$ cat src/rtl/mbox_pkg.sv
// Shared types for the memory error controller: reference FSM states and
// error-address-register codes, plus the simultaneous-error priority encoder.
package mbox_pkg;

    typedef enum logic [1:0] {
        ST_IDLE = 2'd0,
        ST_WAIT = 2'd1,
        ST_NXM  = 2'd2
    } mbox_state_t;

    typedef enum logic [1:0] {
        ERA_NONE = 2'b00,
        ERA_NXM  = 2'b01,
        ERA_APE  = 2'b10,
        ERA_DPE  = 2'b11
    } era_code_t;

    // Data parity outranks address parity, which outranks NXM.
    function automatic era_code_t era_encode(input logic i_dpe, input logic i_ape, input logic i_nxm);
        era_code_t code;
        if (i_dpe)
            code = ERA_DPE;
        else if (i_ape)
            code = ERA_APE;
        else if (i_nxm)
            code = ERA_NXM;
        else
            code = ERA_NONE;
        return code;
    endfunction

endpackage

$ cat src/rtl/nxm_timer.sv
// Saturating up-counter used both to time a reference for NXM and to
// stretch BUSY after an NXM is declared.
module nxm_timer #(
    parameter int TO_W = 8
) (
    input  logic            clk,
    input  logic            RESET_n,
    input  logic            i_clr,
    input  logic            i_en,
    output logic [TO_W-1:0] o_count
);

    logic [TO_W-1:0] r_count;

    always_ff @(posedge clk or negedge RESET_n) begin
        if (!RESET_n)
            r_count <= '0;
        else if (i_clr)
            r_count <= '0;
        else if (i_en && (r_count != '1))
            r_count <= r_count + TO_W'(1);
    end

    assign o_count = r_count;

endmodule

$ cat src/rtl/mem_err_ctl.sv
// Memory reference controller: tracks one reference at a time, declares NXM
// on timeout, and keeps sticky NXM flags plus a freezing error address register.
module mem_err_ctl
    import mbox_pkg::*;
#(
    parameter int NREQ        = 4,
    parameter int AW          = 22,
    parameter int TO_W        = 8,
    parameter int NXM_STRETCH = 4,
    localparam int IDW        = $clog2(NREQ)
) (
    input  logic            clk,
    input  logic            RESET_n,
    input  logic            START,
    input  logic [IDW-1:0]  REQ_ID,
    input  logic [AW-1:0]   ADR,
    input  logic            WRITE,
    input  logic            ACKN,
    input  logic            ADR_PAR_ERR_IN,
    input  logic            DATA_PAR_ERR_IN,
    input  logic [TO_W-1:0] TIMEOUT,
    input  logic            ERR_CLR,
    input  logic [NREQ-1:0] ERR_CLR_MASK,
    output logic            BUSY,
    output logic            NXM_DATA_VAL,
    output logic [NREQ-1:0] NXM_ERR,
    output logic            ERR_HOLD,
    output logic [AW-1:0]   ERA_ADR,
    output logic [IDW-1:0]  ERA_ID,
    output logic            ERA_WRITE,
    output logic [1:0]      ERA_CODE,
    output logic [1:0]      DBG_STATE,
    output logic [TO_W-1:0] DBG_COUNT
);

    localparam logic [TO_W-1:0] STR_LAST = TO_W'(NXM_STRETCH - 1);
    localparam logic [TO_W-1:0] STR_PRE  = TO_W'((NXM_STRETCH > 1) ? NXM_STRETCH - 2 : 0);
    localparam logic [NREQ-1:0] ONE_REQ  = NREQ'(1);

    mbox_state_t     r_state;
    mbox_state_t     w_state_nxt;
    logic [AW-1:0]   r_ref_adr;
    logic [IDW-1:0]  r_ref_id;
    logic            r_ref_write;
    logic            r_nxm_dv;
    logic [NREQ-1:0] r_nxm_err;
    logic            r_err_hold;
    logic [AW-1:0]   r_era_adr;
    logic [IDW-1:0]  r_era_id;
    logic            r_era_write;
    era_code_t       r_era_code;

    logic [TO_W-1:0] w_count;
    logic            w_start_acc;
    logic            w_in_wait;
    logic            w_timeout_hit;
    logic            w_stretch_done;
    logic            w_ape;
    logic            w_dpe;
    era_code_t       w_err_code;
    logic            w_err_any;
    logic            w_era_open;
    logic            w_dv_next;

    // Protocol: START is a one-cycle request honoured only in IDLE; ACKN is a
    // one-cycle completion honoured only in WAIT. Neither is ever back-pressured.
    assign w_start_acc    = START && (r_state == ST_IDLE);
    assign w_in_wait      = (r_state == ST_WAIT);
    assign w_timeout_hit  = w_in_wait && !ACKN && (TIMEOUT != '0) && (w_count == TIMEOUT - TO_W'(1));
    assign w_stretch_done = (r_state == ST_NXM) && (w_count == STR_LAST);
    assign w_ape          = w_start_acc && ADR_PAR_ERR_IN;
    assign w_dpe          = w_in_wait && ACKN && !r_ref_write && DATA_PAR_ERR_IN;
    assign w_err_code     = era_encode(w_dpe, w_ape, w_timeout_hit);
    assign w_err_any      = (w_err_code != ERA_NONE);
    // A clear coincident with a new event releases the freeze first, so the new event is recorded.
    assign w_era_open     = !r_err_hold || ERR_CLR;
    assign w_dv_next      = !r_ref_write &&
                            (((NXM_STRETCH == 1) && w_timeout_hit) ||
                             ((NXM_STRETCH > 1) && (r_state == ST_NXM) && (w_count == STR_PRE)));

    always_comb begin
        w_state_nxt = r_state;
        case (r_state)
            ST_IDLE: if (START) w_state_nxt = ST_WAIT;
            ST_WAIT: begin
                if (ACKN)
                    w_state_nxt = ST_IDLE;
                else if (w_timeout_hit)
                    w_state_nxt = ST_NXM;
            end
            ST_NXM:  if (w_stretch_done) w_state_nxt = ST_IDLE;
            default: w_state_nxt = ST_IDLE;
        endcase
    end

    nxm_timer #(.TO_W(TO_W)) u_timer (
        .clk     (clk),
        .RESET_n (RESET_n),
        .i_clr   (w_start_acc || w_timeout_hit),
        .i_en    (r_state != ST_IDLE),
        .o_count (w_count)
    );

    always_ff @(posedge clk or negedge RESET_n) begin
        if (!RESET_n) begin
            r_state     <= ST_IDLE;
            r_ref_adr   <= '0;
            r_ref_id    <= '0;
            r_ref_write <= 1'b0;
            r_nxm_dv    <= 1'b0;
        end else begin
            r_state  <= w_state_nxt;
            r_nxm_dv <= w_dv_next;
            if (w_start_acc) begin
                r_ref_adr   <= ADR;
                r_ref_id    <= REQ_ID;
                r_ref_write <= WRITE;
            end
        end
    end

    always_ff @(posedge clk or negedge RESET_n) begin
        if (!RESET_n) begin
            r_nxm_err   <= '0;
            r_err_hold  <= 1'b0;
            r_era_adr   <= '0;
            r_era_id    <= '0;
            r_era_write <= 1'b0;
            r_era_code  <= ERA_NONE;
        end else begin
            r_nxm_err <= (r_nxm_err & ~(ERR_CLR ? ERR_CLR_MASK : '0)) |
                         (w_timeout_hit ? (ONE_REQ << r_ref_id) : '0);
            if (w_err_any && w_era_open) begin
                r_err_hold  <= 1'b1;
                r_era_code  <= w_err_code;
                r_era_adr   <= w_start_acc ? ADR : r_ref_adr;
                r_era_id    <= w_start_acc ? REQ_ID : r_ref_id;
                r_era_write <= w_start_acc ? WRITE : r_ref_write;
            end else begin
                if (ERR_CLR) begin
                    r_err_hold <= 1'b0;
                    r_era_code <= ERA_NONE;
                end
                if (w_start_acc && w_era_open) begin
                    r_era_adr   <= ADR;
                    r_era_id    <= REQ_ID;
                    r_era_write <= WRITE;
                    r_era_code  <= ERA_NONE;
                end
            end
        end
    end

    assign BUSY         = (r_state != ST_IDLE);
    assign NXM_DATA_VAL = r_nxm_dv;
    assign NXM_ERR      = r_nxm_err;
    assign ERR_HOLD     = r_err_hold;
    assign ERA_ADR      = r_era_adr;
    assign ERA_ID       = r_era_id;
    assign ERA_WRITE    = r_era_write;
    assign ERA_CODE     = r_era_code;
    assign DBG_STATE    = r_state;
    assign DBG_COUNT    = w_count;

endmodule

$ cat config.mk
export PLATFORM = asap7
export DESIGN_NAME = mem_err_ctl
export DESIGN_NICKNAME = d
export VERILOG_FILES = /design/src/rtl/mbox_pkg.sv /design/src/rtl/nxm_timer.sv /design/src/rtl/mem_err_ctl.sv
export SDC_FILE = /design/constraint.sdc
export NUM_CORES = 1
export LEC_CHECK = 0
export BUFFER_PORTS_ARGS = -buffer_cell BUFx2_ASAP7_75t_R
export CORE_ASPECT_RATIO = 0.7
export CORE_UTILIZATION = 60
export CORNER = BC
export DETAILED_ROUTE_END_ITERATION = 10
export PLACE_DENSITY = 0.93
export SLEW_MARGIN = 20
export SYNTH_ARGS = -nofsm -noshare
export SYNTH_HDL_FRONTEND = slang
export SYNTH_SLANG_ARGS = --single-unit
$ cat constraint.sdc
# times in ps, capacitances in fF
create_clock -name clk -period 660 [get_ports clk]
set_clock_uncertainty 15 [all_clocks]
set_input_delay 33 -clock clk [delete_from_list [all_inputs] [get_ports clk]]
set_output_delay 33 -clock clk [all_outputs]
set_load 0.5 [all_outputs]
==> run_results.csv, run 1 <==
group,metric,value,unit
logic_synthesis,synth_largest_area_cell,"DFFASRHQNx1",
finish,diodes,0,
placed_design,dp_hpwl,793,µm
routing,final_antenna_net_count,0,
placed_design,portBuffers,87,
logic_synthesis,synth_top_cell_area_share,48.1,%
logic_synthesis,syn-cell-area,53.6,µm²
critical_path,cp_data_required_time,678,ps
critical_path,crit_chain,"AND3x1, AOI21x1, NAND2x1, OA211x2",
critical_path,crit_path_start_kind,"register",
power,p_clk_share,46.0,%
logic_synthesis,ys_warn_count,1,
logic_synthesis,synth.area.top_cells,"DFFASRHQNx1 (48%), AO221x2 (5.7%), NAND2x1 (5.1%)",
critical_path,arrival,412,ps
critical_path,max_stage_delay,97,ps
clocking,cts_root_buf,"BUFx4",
worst_hold_path,hold_class,"in2reg",
power,power_frac_comb,14.0,%
routing,viasPerCell,7.02,
sta,relSlewSlack,42.2,%
critical_path,path_class,"reg2reg",
sta,fin_setup_tns,0,ps
placed_design,placed_area,62.4,µm²
logic_synthesis,netlist_instances,361,
power,p_int,0.188,mW
run_status,outcome,"finished, final reports clean",
logic_synthesis,avgSynthCellArea,0.148,µm²
logic_synthesis,synth_most_common_cell,"DFFASRHQNx1",
sta,post-route-period-util,59.6,%
power,p_leak,38.0,nW
critical_path,cpMaxStageDelayCell,"AND3x1",
routing,drt_iter0_drc,115,
finish,syn2layout_area_growth,29.3,%
clocking,cts_inserted_buffers,9,
critical_path,crit_path_max_fanout,37,
die,die_height,9.91,µm
sta,timing.fmax,2540,MHz
routing,first_pass_iters,4,
logic_synthesis,ys_types,34,
finish,fillerInstances,373,
logic_synthesis,synth_top_cells_by_count,"DFFASRHQNx1 (68), INVx1 (50), NAND2x1 (31)",
routing,vias,4368,
die,die_w,13.3,µm
global_routing,grt_max_degree,69,
finish,postLayoutCellArea,69.3,µm²
die,dieArea,132,µm²
sta,post-route-min-period,393,ps
power,powerDensity,3840,mW/mm²
clocking,cts.sinks,68,
critical_path,cp.buffers_inverters,0,
sta,setup_violations,0,
logic_synthesis,async_flop_share,100,%
power,power,0.266,mW
power,p_sw_share,29.3,%
logic_synthesis,synthFlopType,"DFFASRHQNx1",
sta,hold_viol,0,
finish,multi_input_area,23.4,µm²
clocking,clock_latency,47,ps
critical_path,crit_family,"simple AND/OR/NAND/NOR gates",
placed_design,routabilityCongestion,0.568,
clocking,cts_tree,"done",
power,p_sw,0.0779,mW
global_routing,grt_pass1_vias,4021,
global_routing,grt-ovfl-total,0,
logic_synthesis,ys_ff_latch,68,
clocking,post-cts-setup-buffers,0,
die,initial_core_util,63.1,%
routing,drc_errors,0,
global_routing,grt_pass1_wl,1.95,mm
global_routing,grt_util_all_layers,11.3,%
clocking,post_cts_resized,0,
power,pwr-share-seq,40.0,%
die,io-pin-count,88,
die,coreArea,84.9,µm²
routing,wl,1.24,mm
sta,tightestPinTransition,185,ps
critical_path,worstSetupEndpointType,"register",
die,num_rows,28,
clocking,htree_levels,3,
sta,slew_viol_final,0,
power,vdd_drop_max,0.00199,V
routing,wl_per_cell,1.99,µm
logic_synthesis,synth_seq_area_share,48.1,%
flow_run,cap_viol_max_count,0,
clocking,clk_pin_slew_worst_paths,16,ps
finish,layout.area.seq,25.8,µm²
finish,num-nets-final,605,
finish,drive_gt1_share,45.6,%
clocking,clk_path_buf_depth,2,
sta,rsz0062_at_grt,"no",
==> cells by family (layout without fill, tap and decap cells) <==
logic type,count (synthesis),after routing,share of synthesized area (%)
buf+inv,78,216,8.19
xor+xnor,11,11,3.29
other cells,1,68,0.0816
compound gates,78,78,18.2
flops,68,68,48.1
simple gates,125,125,22.1
==> worst paths after layout <==
check / depth (start not counted) / endpoint / slack, ps / startpoint
min reg2reg: 2 / r_ref_adr[10] / 31 / r_ref_adr[10]
min in group asynchronous: 4 / NXM_ERR[1] / 3 / RESET_n
max in group asynchronous: 5 / u_timer.o_count[0] / 573 / RESET_n
min: 3 / r_ref_adr[13] / 2 / ADR[13]
max: 4 / ERA_ADR[0] / 267 / DBG_STATE[1]
max reg2reg: 4 / ERA_ADR[0] / 267 / DBG_STATE[1]
==> repair_timing <==
action,4_1_cts,5_1_grt
endpoints found under the hold margin,37,41
endpoints found under the setup margin,0,0
hold buffers,55,5
==> cell usage in the layout (no fill, tap or decap), drive strengths merged, types with 4 or more instances in the layout <==
cell type,Yosys,final
NAND2,32,32
OA21,22,22
AO221,24,24
INV,51,55
AND2,26,26
OR3,11,11
OR2,5,5
OAI21,5,5
XOR2,6,6
BUF,27,161
DFFASRHQN,68,68
XNOR2,5,5
AND5,23,23
AO21,9,9
AO32,6,6
NOR2,7,7
AND3,11,11
TIEHI,1,68
AND4,4,4
==> layer usage <==
layer  vias up  wire, µm  track usage [%]
M1        1608         -                -
M2        2301       402             26.0
M3         400       614             22.9
M4          59       174             3.52
M5           0        44             3.22
M6           0         0                0
M7           -         0                0
==> power groups by stage <==
stage,Sequential (mW),Combinational (mW),Clock (mW)
2_1_floorplan,0.109,0.0156,0
3_3_place_gp,0.110,0.0268,0
3_5_place_dp,0.110,0.0271,0
4_1_cts,0.107,0.0343,0.122
5_1_grt,0.106,0.0390,0.127
6_report,0.106,0.0374,0.123
==> layout make-up <==
class | count | area share [%]
repair buffers | 149 | 16.4
flip-flops and latches | 68 | 37.2
inverters | 51 | 3.24
multi-input cells | 214 | 33.8
clock buffers | 12 | 2.25
tie cells | 68 | 4.29
clock inverters | 4 | 0.505
well taps | 56 | 2.36
==> sequential cells by signal, summed over array words and instances (netlist names) <==
name,flops
DBG_STATE,2
ERA_ADR,22
ERA_CODE,2
ERA_ID,2
ERA_WRITE,1
ERR_HOLD,1
NXM_DATA_VAL,1
NXM_ERR,4
r_ref_adr,22
r_ref_id,2
r_ref_write,1
u_timer.o_count,8
==> worst register-to-register path, stage delays in order, from the launching register on <==
cell	delay, ps
DFFASRHQNx1	59
AND3x1	97
AOI21x1	73
NAND2x1	97
OA211x2	41
==> metrics by stage <==
| stage | cells | utilization [%] | setup WS (ps) | hold slack, ps |
|---|---|---|---|---|
| finish | 622 | 81.6 | 267 | 2.02 |
| global placement | 544 | 73.4 | 293 | 30.3 |
| detailed placement | 544 | 73.4 | 284 | 30.5 |
| floorplan | 428 | - | 403 | 1.10 |
| CTS | 615 | 80.4 | 282 | 0.604 |
| global route | 622 | 81.6 | 259 | 0.715 |
Power figures use the tool's default switching activity.
==> inputs of run 2 (changes only) <==
Settings changed: CORE_UTILIZATION 60 to 56, PLACE_DENSITY 0.93 to 0.88.
Clock period 660 ps to 380 ps, I/O delays scaled along.
==> run_results.csv, run 2 (synthesis gave the netlist of run 1 again) <==
group,metric,value,unit
critical_path,path_class,"reg2reg",
sta,timing.fmax,2970,MHz
global_routing,grt_pass1_wl,1.93,mm
run_status,outcome,"finished, final reports clean",
routing,drc_errors,0,
die,die_height,10.2,µm
clocking,post-cts-setup-buffers,0,
finish,diodes,0,
sta,post-route-min-period,337,ps
worst_hold_path,hold_class,"in2reg",
placed_design,dp_cells,551,
clocking,clk_pin_slew_worst_paths,15,ps
clocking,cts.sinks,68,
clocking,clock_latency,46,ps
sta,tightestPinTransition,122,ps
critical_path,cpMaxStageDelayCell,"NAND2x1",
critical_path,arrival,354,ps
clocking,cts_tree,"done",
placed_design,portBuffers,87,
routing,final_antenna_net_count,0,
die,num_rows,30,
sta,post-route-period-util,88.7,%
global_routing,grt_util_all_layers,10.7,%
power,vdd_drop_max,0.00209,V
sta,relSlewSlack,61.9,%
critical_path,cp_data_required_time,397,ps
placed_design,post-place-ws,60.7,ps
routing,viasPerCell,6.76,
power,p_leak,40.8,nW
finish,drive_gt1_share,49.4,%
placed_design,placed_area,62.7,µm²
global_routing,grt_pass1_vias,4143,
finish,fillerInstances,452,
sta,whs,1.36,ps
finish,postLayoutCellArea,72.6,µm²
finish,final_common_cell,"BUFx2",
die,io-pin-count,88,
sta,hold_viol,0,
finish,layout.area.seq,25.8,µm²
clocking,clk_path_buf_depth,2,
finish,num-nets-final,648,
critical_path,crit_path_max_fanout,33,
die,dieArea,139,µm²
die,initial_core_util,56.7,%
clocking,cts_inserted_buffers,9,
routing,wl_per_cell,1.80,µm
finish,syn2layout_area_growth,35.4,%
global_routing,grt_max_degree,69,
placed_design,dp_hpwl,805,µm
clocking,post_cts_resized,0,
finish,multi_input_area,23.4,µm²
sta,fin_setup_tns,0,ps
clocking,htree_levels,3,
routing,vias,4524,
sta,slew_viol_final,0,
placed_design,routabilityCongestion,0.553,
critical_path,crit_chain,"XOR2x2, XNOR2x2, AND4x1, OA211x2, NAND2x2, NAND2x1, AO221x2",
die,die_w,13.7,µm
routing,first_pass_iters,4,
routing,wl,1.20,mm
power,powerDensity,6440,mW/mm²
finish,layout.cells.non_filler,669,
sta,rsz0062_at_grt,"no",
clocking,cts_root_buf,"BUFx4",
critical_path,max_stage_delay,77,ps
sta,setup_violations,0,
flow_run,cap_viol_max_count,0,
critical_path,worstSetupEndpointType,"register",
routing,drt_iter0_drc,101,
sta,finalWorstSetupSlack,42.9,ps
die,coreArea,94.5,µm²
finish,final_cell_mix,"BUFx2 (190), DFFASRHQNx1 (68), TIEHIx1 (68)",
critical_path,crit_path_start_kind,"register",
global_routing,grt-ovfl-total,0,
## run 2: layout make-up
type	count	area share, %
Sequential cell	68	35.5
Multi-Input combinational cell	214	32.2
Tie cell	68	4.10
Clock buffer	16	2.61
Tap cell	60	2.41
Inverter	51	3.09
Timing Repair Buffer	192	20.0
## run 2: critical path: cells and delay by family (launching register included)
| family | cells | cell delay [ps] |
|---|---|---|
| flops | 1 | 59 |
| xor+xnor | 2 | 52 |
| simple gates | 3 | 122 |
| compound gates | 2 | 57 |
## run 2: repair_timing
item | in CTS | in global routing
hold buffers | 93 | 7
setup endpoints to repair | 0 | 0
hold endpoints to repair | 57 | 36
## run 2: worst paths after layout
| path | end | from | depth (start not counted) | slack [ps] |
|---|---|---|---|---|
| hold reg to reg | DBG_STATE[1] | DBG_STATE[1] | 1 | 34 |
| setup / recovery | ERA_ADR[18] | u_timer.o_count[3] | 7 | 43 |
| hold / removal | DBG_STATE[0] | ACKN | 5 | 1 |
| setup reg to reg | ERA_ADR[18] | u_timer.o_count[3] | 7 | 43 |
| min in group asynchronous | u_timer.o_count[7] | RESET_n | 6 | 12 |
| max in group asynchronous | u_timer.o_count[0] | RESET_n | 8 | 256 |
## run 2: metal layers
layer  wire length (µm)  global-route usage, %
M2                  405                   23.9
M3                  584                   21.5
M4                  159                   3.70
M5                   53                   3.59
M6                    0                      0
M7                    0                      0
## run 2: stage by stage
stage	power (mW)	utilization (%)
global placement	0.237	66.4
CTS	0.463	75.6
floorplan	0.217	-
finish	0.467	76.8
global route	0.479	76.8
detailed placement	0.237	66.4
## run 2: power breakdown
part,switching [mW],internal [mW]
sequential,0.00184,0.183
clock,0.0911,0.119
combinational,0.0320,0.0398
==> inputs of run 3 (changes only) <==
Settings changed: GPL_TIMING_DRIVEN from default to 0.
==> run_results.csv, run 3 (synthesis gave the netlist of run 1 again) <==
group,metric,value,unit
critical_path,crit_path_start_kind,"register",
placed_design,dp_hpwl,914,µm
routing,drt_iter0_drc,104,
sta,rsz0062_at_grt,"no",
clocking,htree_levels,3,
routing,vias,4648,
finish,syn2layout_area_growth,36.1,%
clocking,post-cts-setup-buffers,0,
critical_path,cp.buffers_inverters,1,
global_routing,grt-ovfl-total,0,
sta,post-route-period-util,72.9,%
power,vdd_drop_max,0.00287,V
sta,timing.fmax,3610,MHz
critical_path,reg2reg_from,"u_timer.o_count[3]",
sta,post-route-min-period,277,ps
critical_path,max_stage_delay,59,ps
critical_path,crit_start,"u_timer.o_count[3]",
clocking,clock_latency,46,ps
finish,num-nets-final,662,
power,power,0.442,mW
routing,first_pass_iters,4,
global_routing,use_m3,24.5,%
finish,diodes,0,
clocking,cts_root_buf,"BUFx4",
sta,hold_viol,0,
placed_design,post-place-ws,108,ps
routing,drc_errors,0,
critical_path,cpMaxStageDelayCell,"DFFASRHQNx1",
sta,setup_violations,0,
global_routing,grt_pass1_vias,4399,
global_routing,top_usage_layer,"M2",
routing,viasPerCell,6.82,
finish,utilization,77.2,%
die,die_w,13.7,µm
finish,drive_gt1_share,50.5,%
clocking,cts_inserted_buffers,9,
sta,fin_setup_tns,0,ps
global_routing,grt_util_all_layers,11.9,%
critical_path,cp_data_required_time,398,ps
die,io-pin-count,88,
placed_design,routabilityCongestion,0.536,
routing,final_antenna_net_count,0,
die,num_rows,30,
sta,relSlewSlack,28.4,%
worst_hold_path,hold_class,"in2async",
die,die_height,10.2,µm
critical_path,arrival,295,ps
finish,final_cell_mix,"BUFx2 (205), DFFASRHQNx1 (68), TIEHIx1 (68)",
critical_path,crit_chain,"XOR2x2, XNOR2x2, AND4x1, OA211x2, NAND2x2, NAND2x1, BUFx2, AO221x2",
placed_design,portBuffers,86,
critical_path,path_class,"reg2reg",
sta,slew_viol_final,0,
critical_path,crit_family,"flip-flops",
clocking,post_cts_resized,0,
clocking,cts.sinks,68,
critical_path,crit_path_max_fanout,10,
clocking,cts_tree,"done",
critical_path,worstSetupEndpointType,"register",
die,initial_core_util,56.7,%
sta,tightestPinTransition,229,ps
die,dieArea,139,µm²
routing,wl,1.31,mm
power,powerDensity,6050,mW/mm²
die,coreArea,94.5,µm²
clocking,clk_path_buf_depth,2,
global_routing,grt_use_m4,4.26,%
run_status,outcome,"finished, final reports clean",
global_routing,grt_max_degree,69,
sta,finalWorstSetupSlack,103,ps
flow_run,cap_viol_max_count,0,
power,p_leak,42.1,nW
global_routing,gr-usage-m2,25.9,%
global_routing,grt_pass1_wl,2.08,mm
routing,wl_per_cell,1.91,µm
clocking,clk_pin_slew_worst_paths,16,ps
finish,final_common_cell,"BUFx2",
==> run 3: cell count changes in the layout (fill, tap and decap cells not counted) <==
| cell | previous run | this run |
|---|---|---|
| BUFx16f | 2 | 0 |
| BUFx8 | 3 | 1 |
| BUFx2 | 190 | 205 |
| BUFx6f | 0 | 2 |
| BUFx3 | 3 | 2 |
| INVx3 | 0 | 1 |
==> run 3: per-layer routing <==
layer  vias to the layer above  wire length (µm)
M7                           -                 0
M6                           0                 0
M5                           0                47
M4                          67               201
M3                         430               638
M2                        2430               419
M1                        1721                 -
==> run 3: path summary, 6_finish.rpt <==
kind / to / slack [ps] / cells after the start
worst max-delay path: ERA_ADR[20] / 103 / 8
worst min-delay path: NXM_ERR[1] / 0.09 / 1
worst max register to register: ERA_ADR[20] / 103 / 8
worst min register to register: ERA_WRITE / 35 / 2
max in group asynchronous: r_ref_adr[18] / 305 / 1
min in group clk: DBG_STATE[0] / 0.8 / 5
==> run 3: cell type report <==
class | instances | area, µm²
tie | 68 | 2.97
clock inverter | 1 | 0.0729
multi-input combinational | 214 | 23.4
buffer | 27 | 2.14
tap | 60 | 1.75
timing repair buffer | 179 | 13.0
inverter | 51 | 2.25
sequential | 68 | 25.8
clock buffer | 14 | 1.55
fill | 436 | 21.5
==> run 3: through the flow <==
stage	instances	hold slack (ps)	cell area, µm²
floorplan	428	-12.9	56.5
global placement	574	21.8	64.5
detailed placement	574	21.9	64.5
CTS	682	0.571	72.9
global route	682	0.865	72.9
finish	682	0.0885	72.9
==> run 3: timing repair <==
item / in CTS / in global routing
setup endpoints to repair: 0 / 0
hold buffers: 93 / 0
endpoints found under the hold margin: 57 / 0
==> run 3: where the power goes <==
part	switching, mW	total, mW	internal, mW
logic	0.0313	0.0675	0.0362
registers	0.00192	0.186	0.184
clock network	0.0913	0.188	0.0971
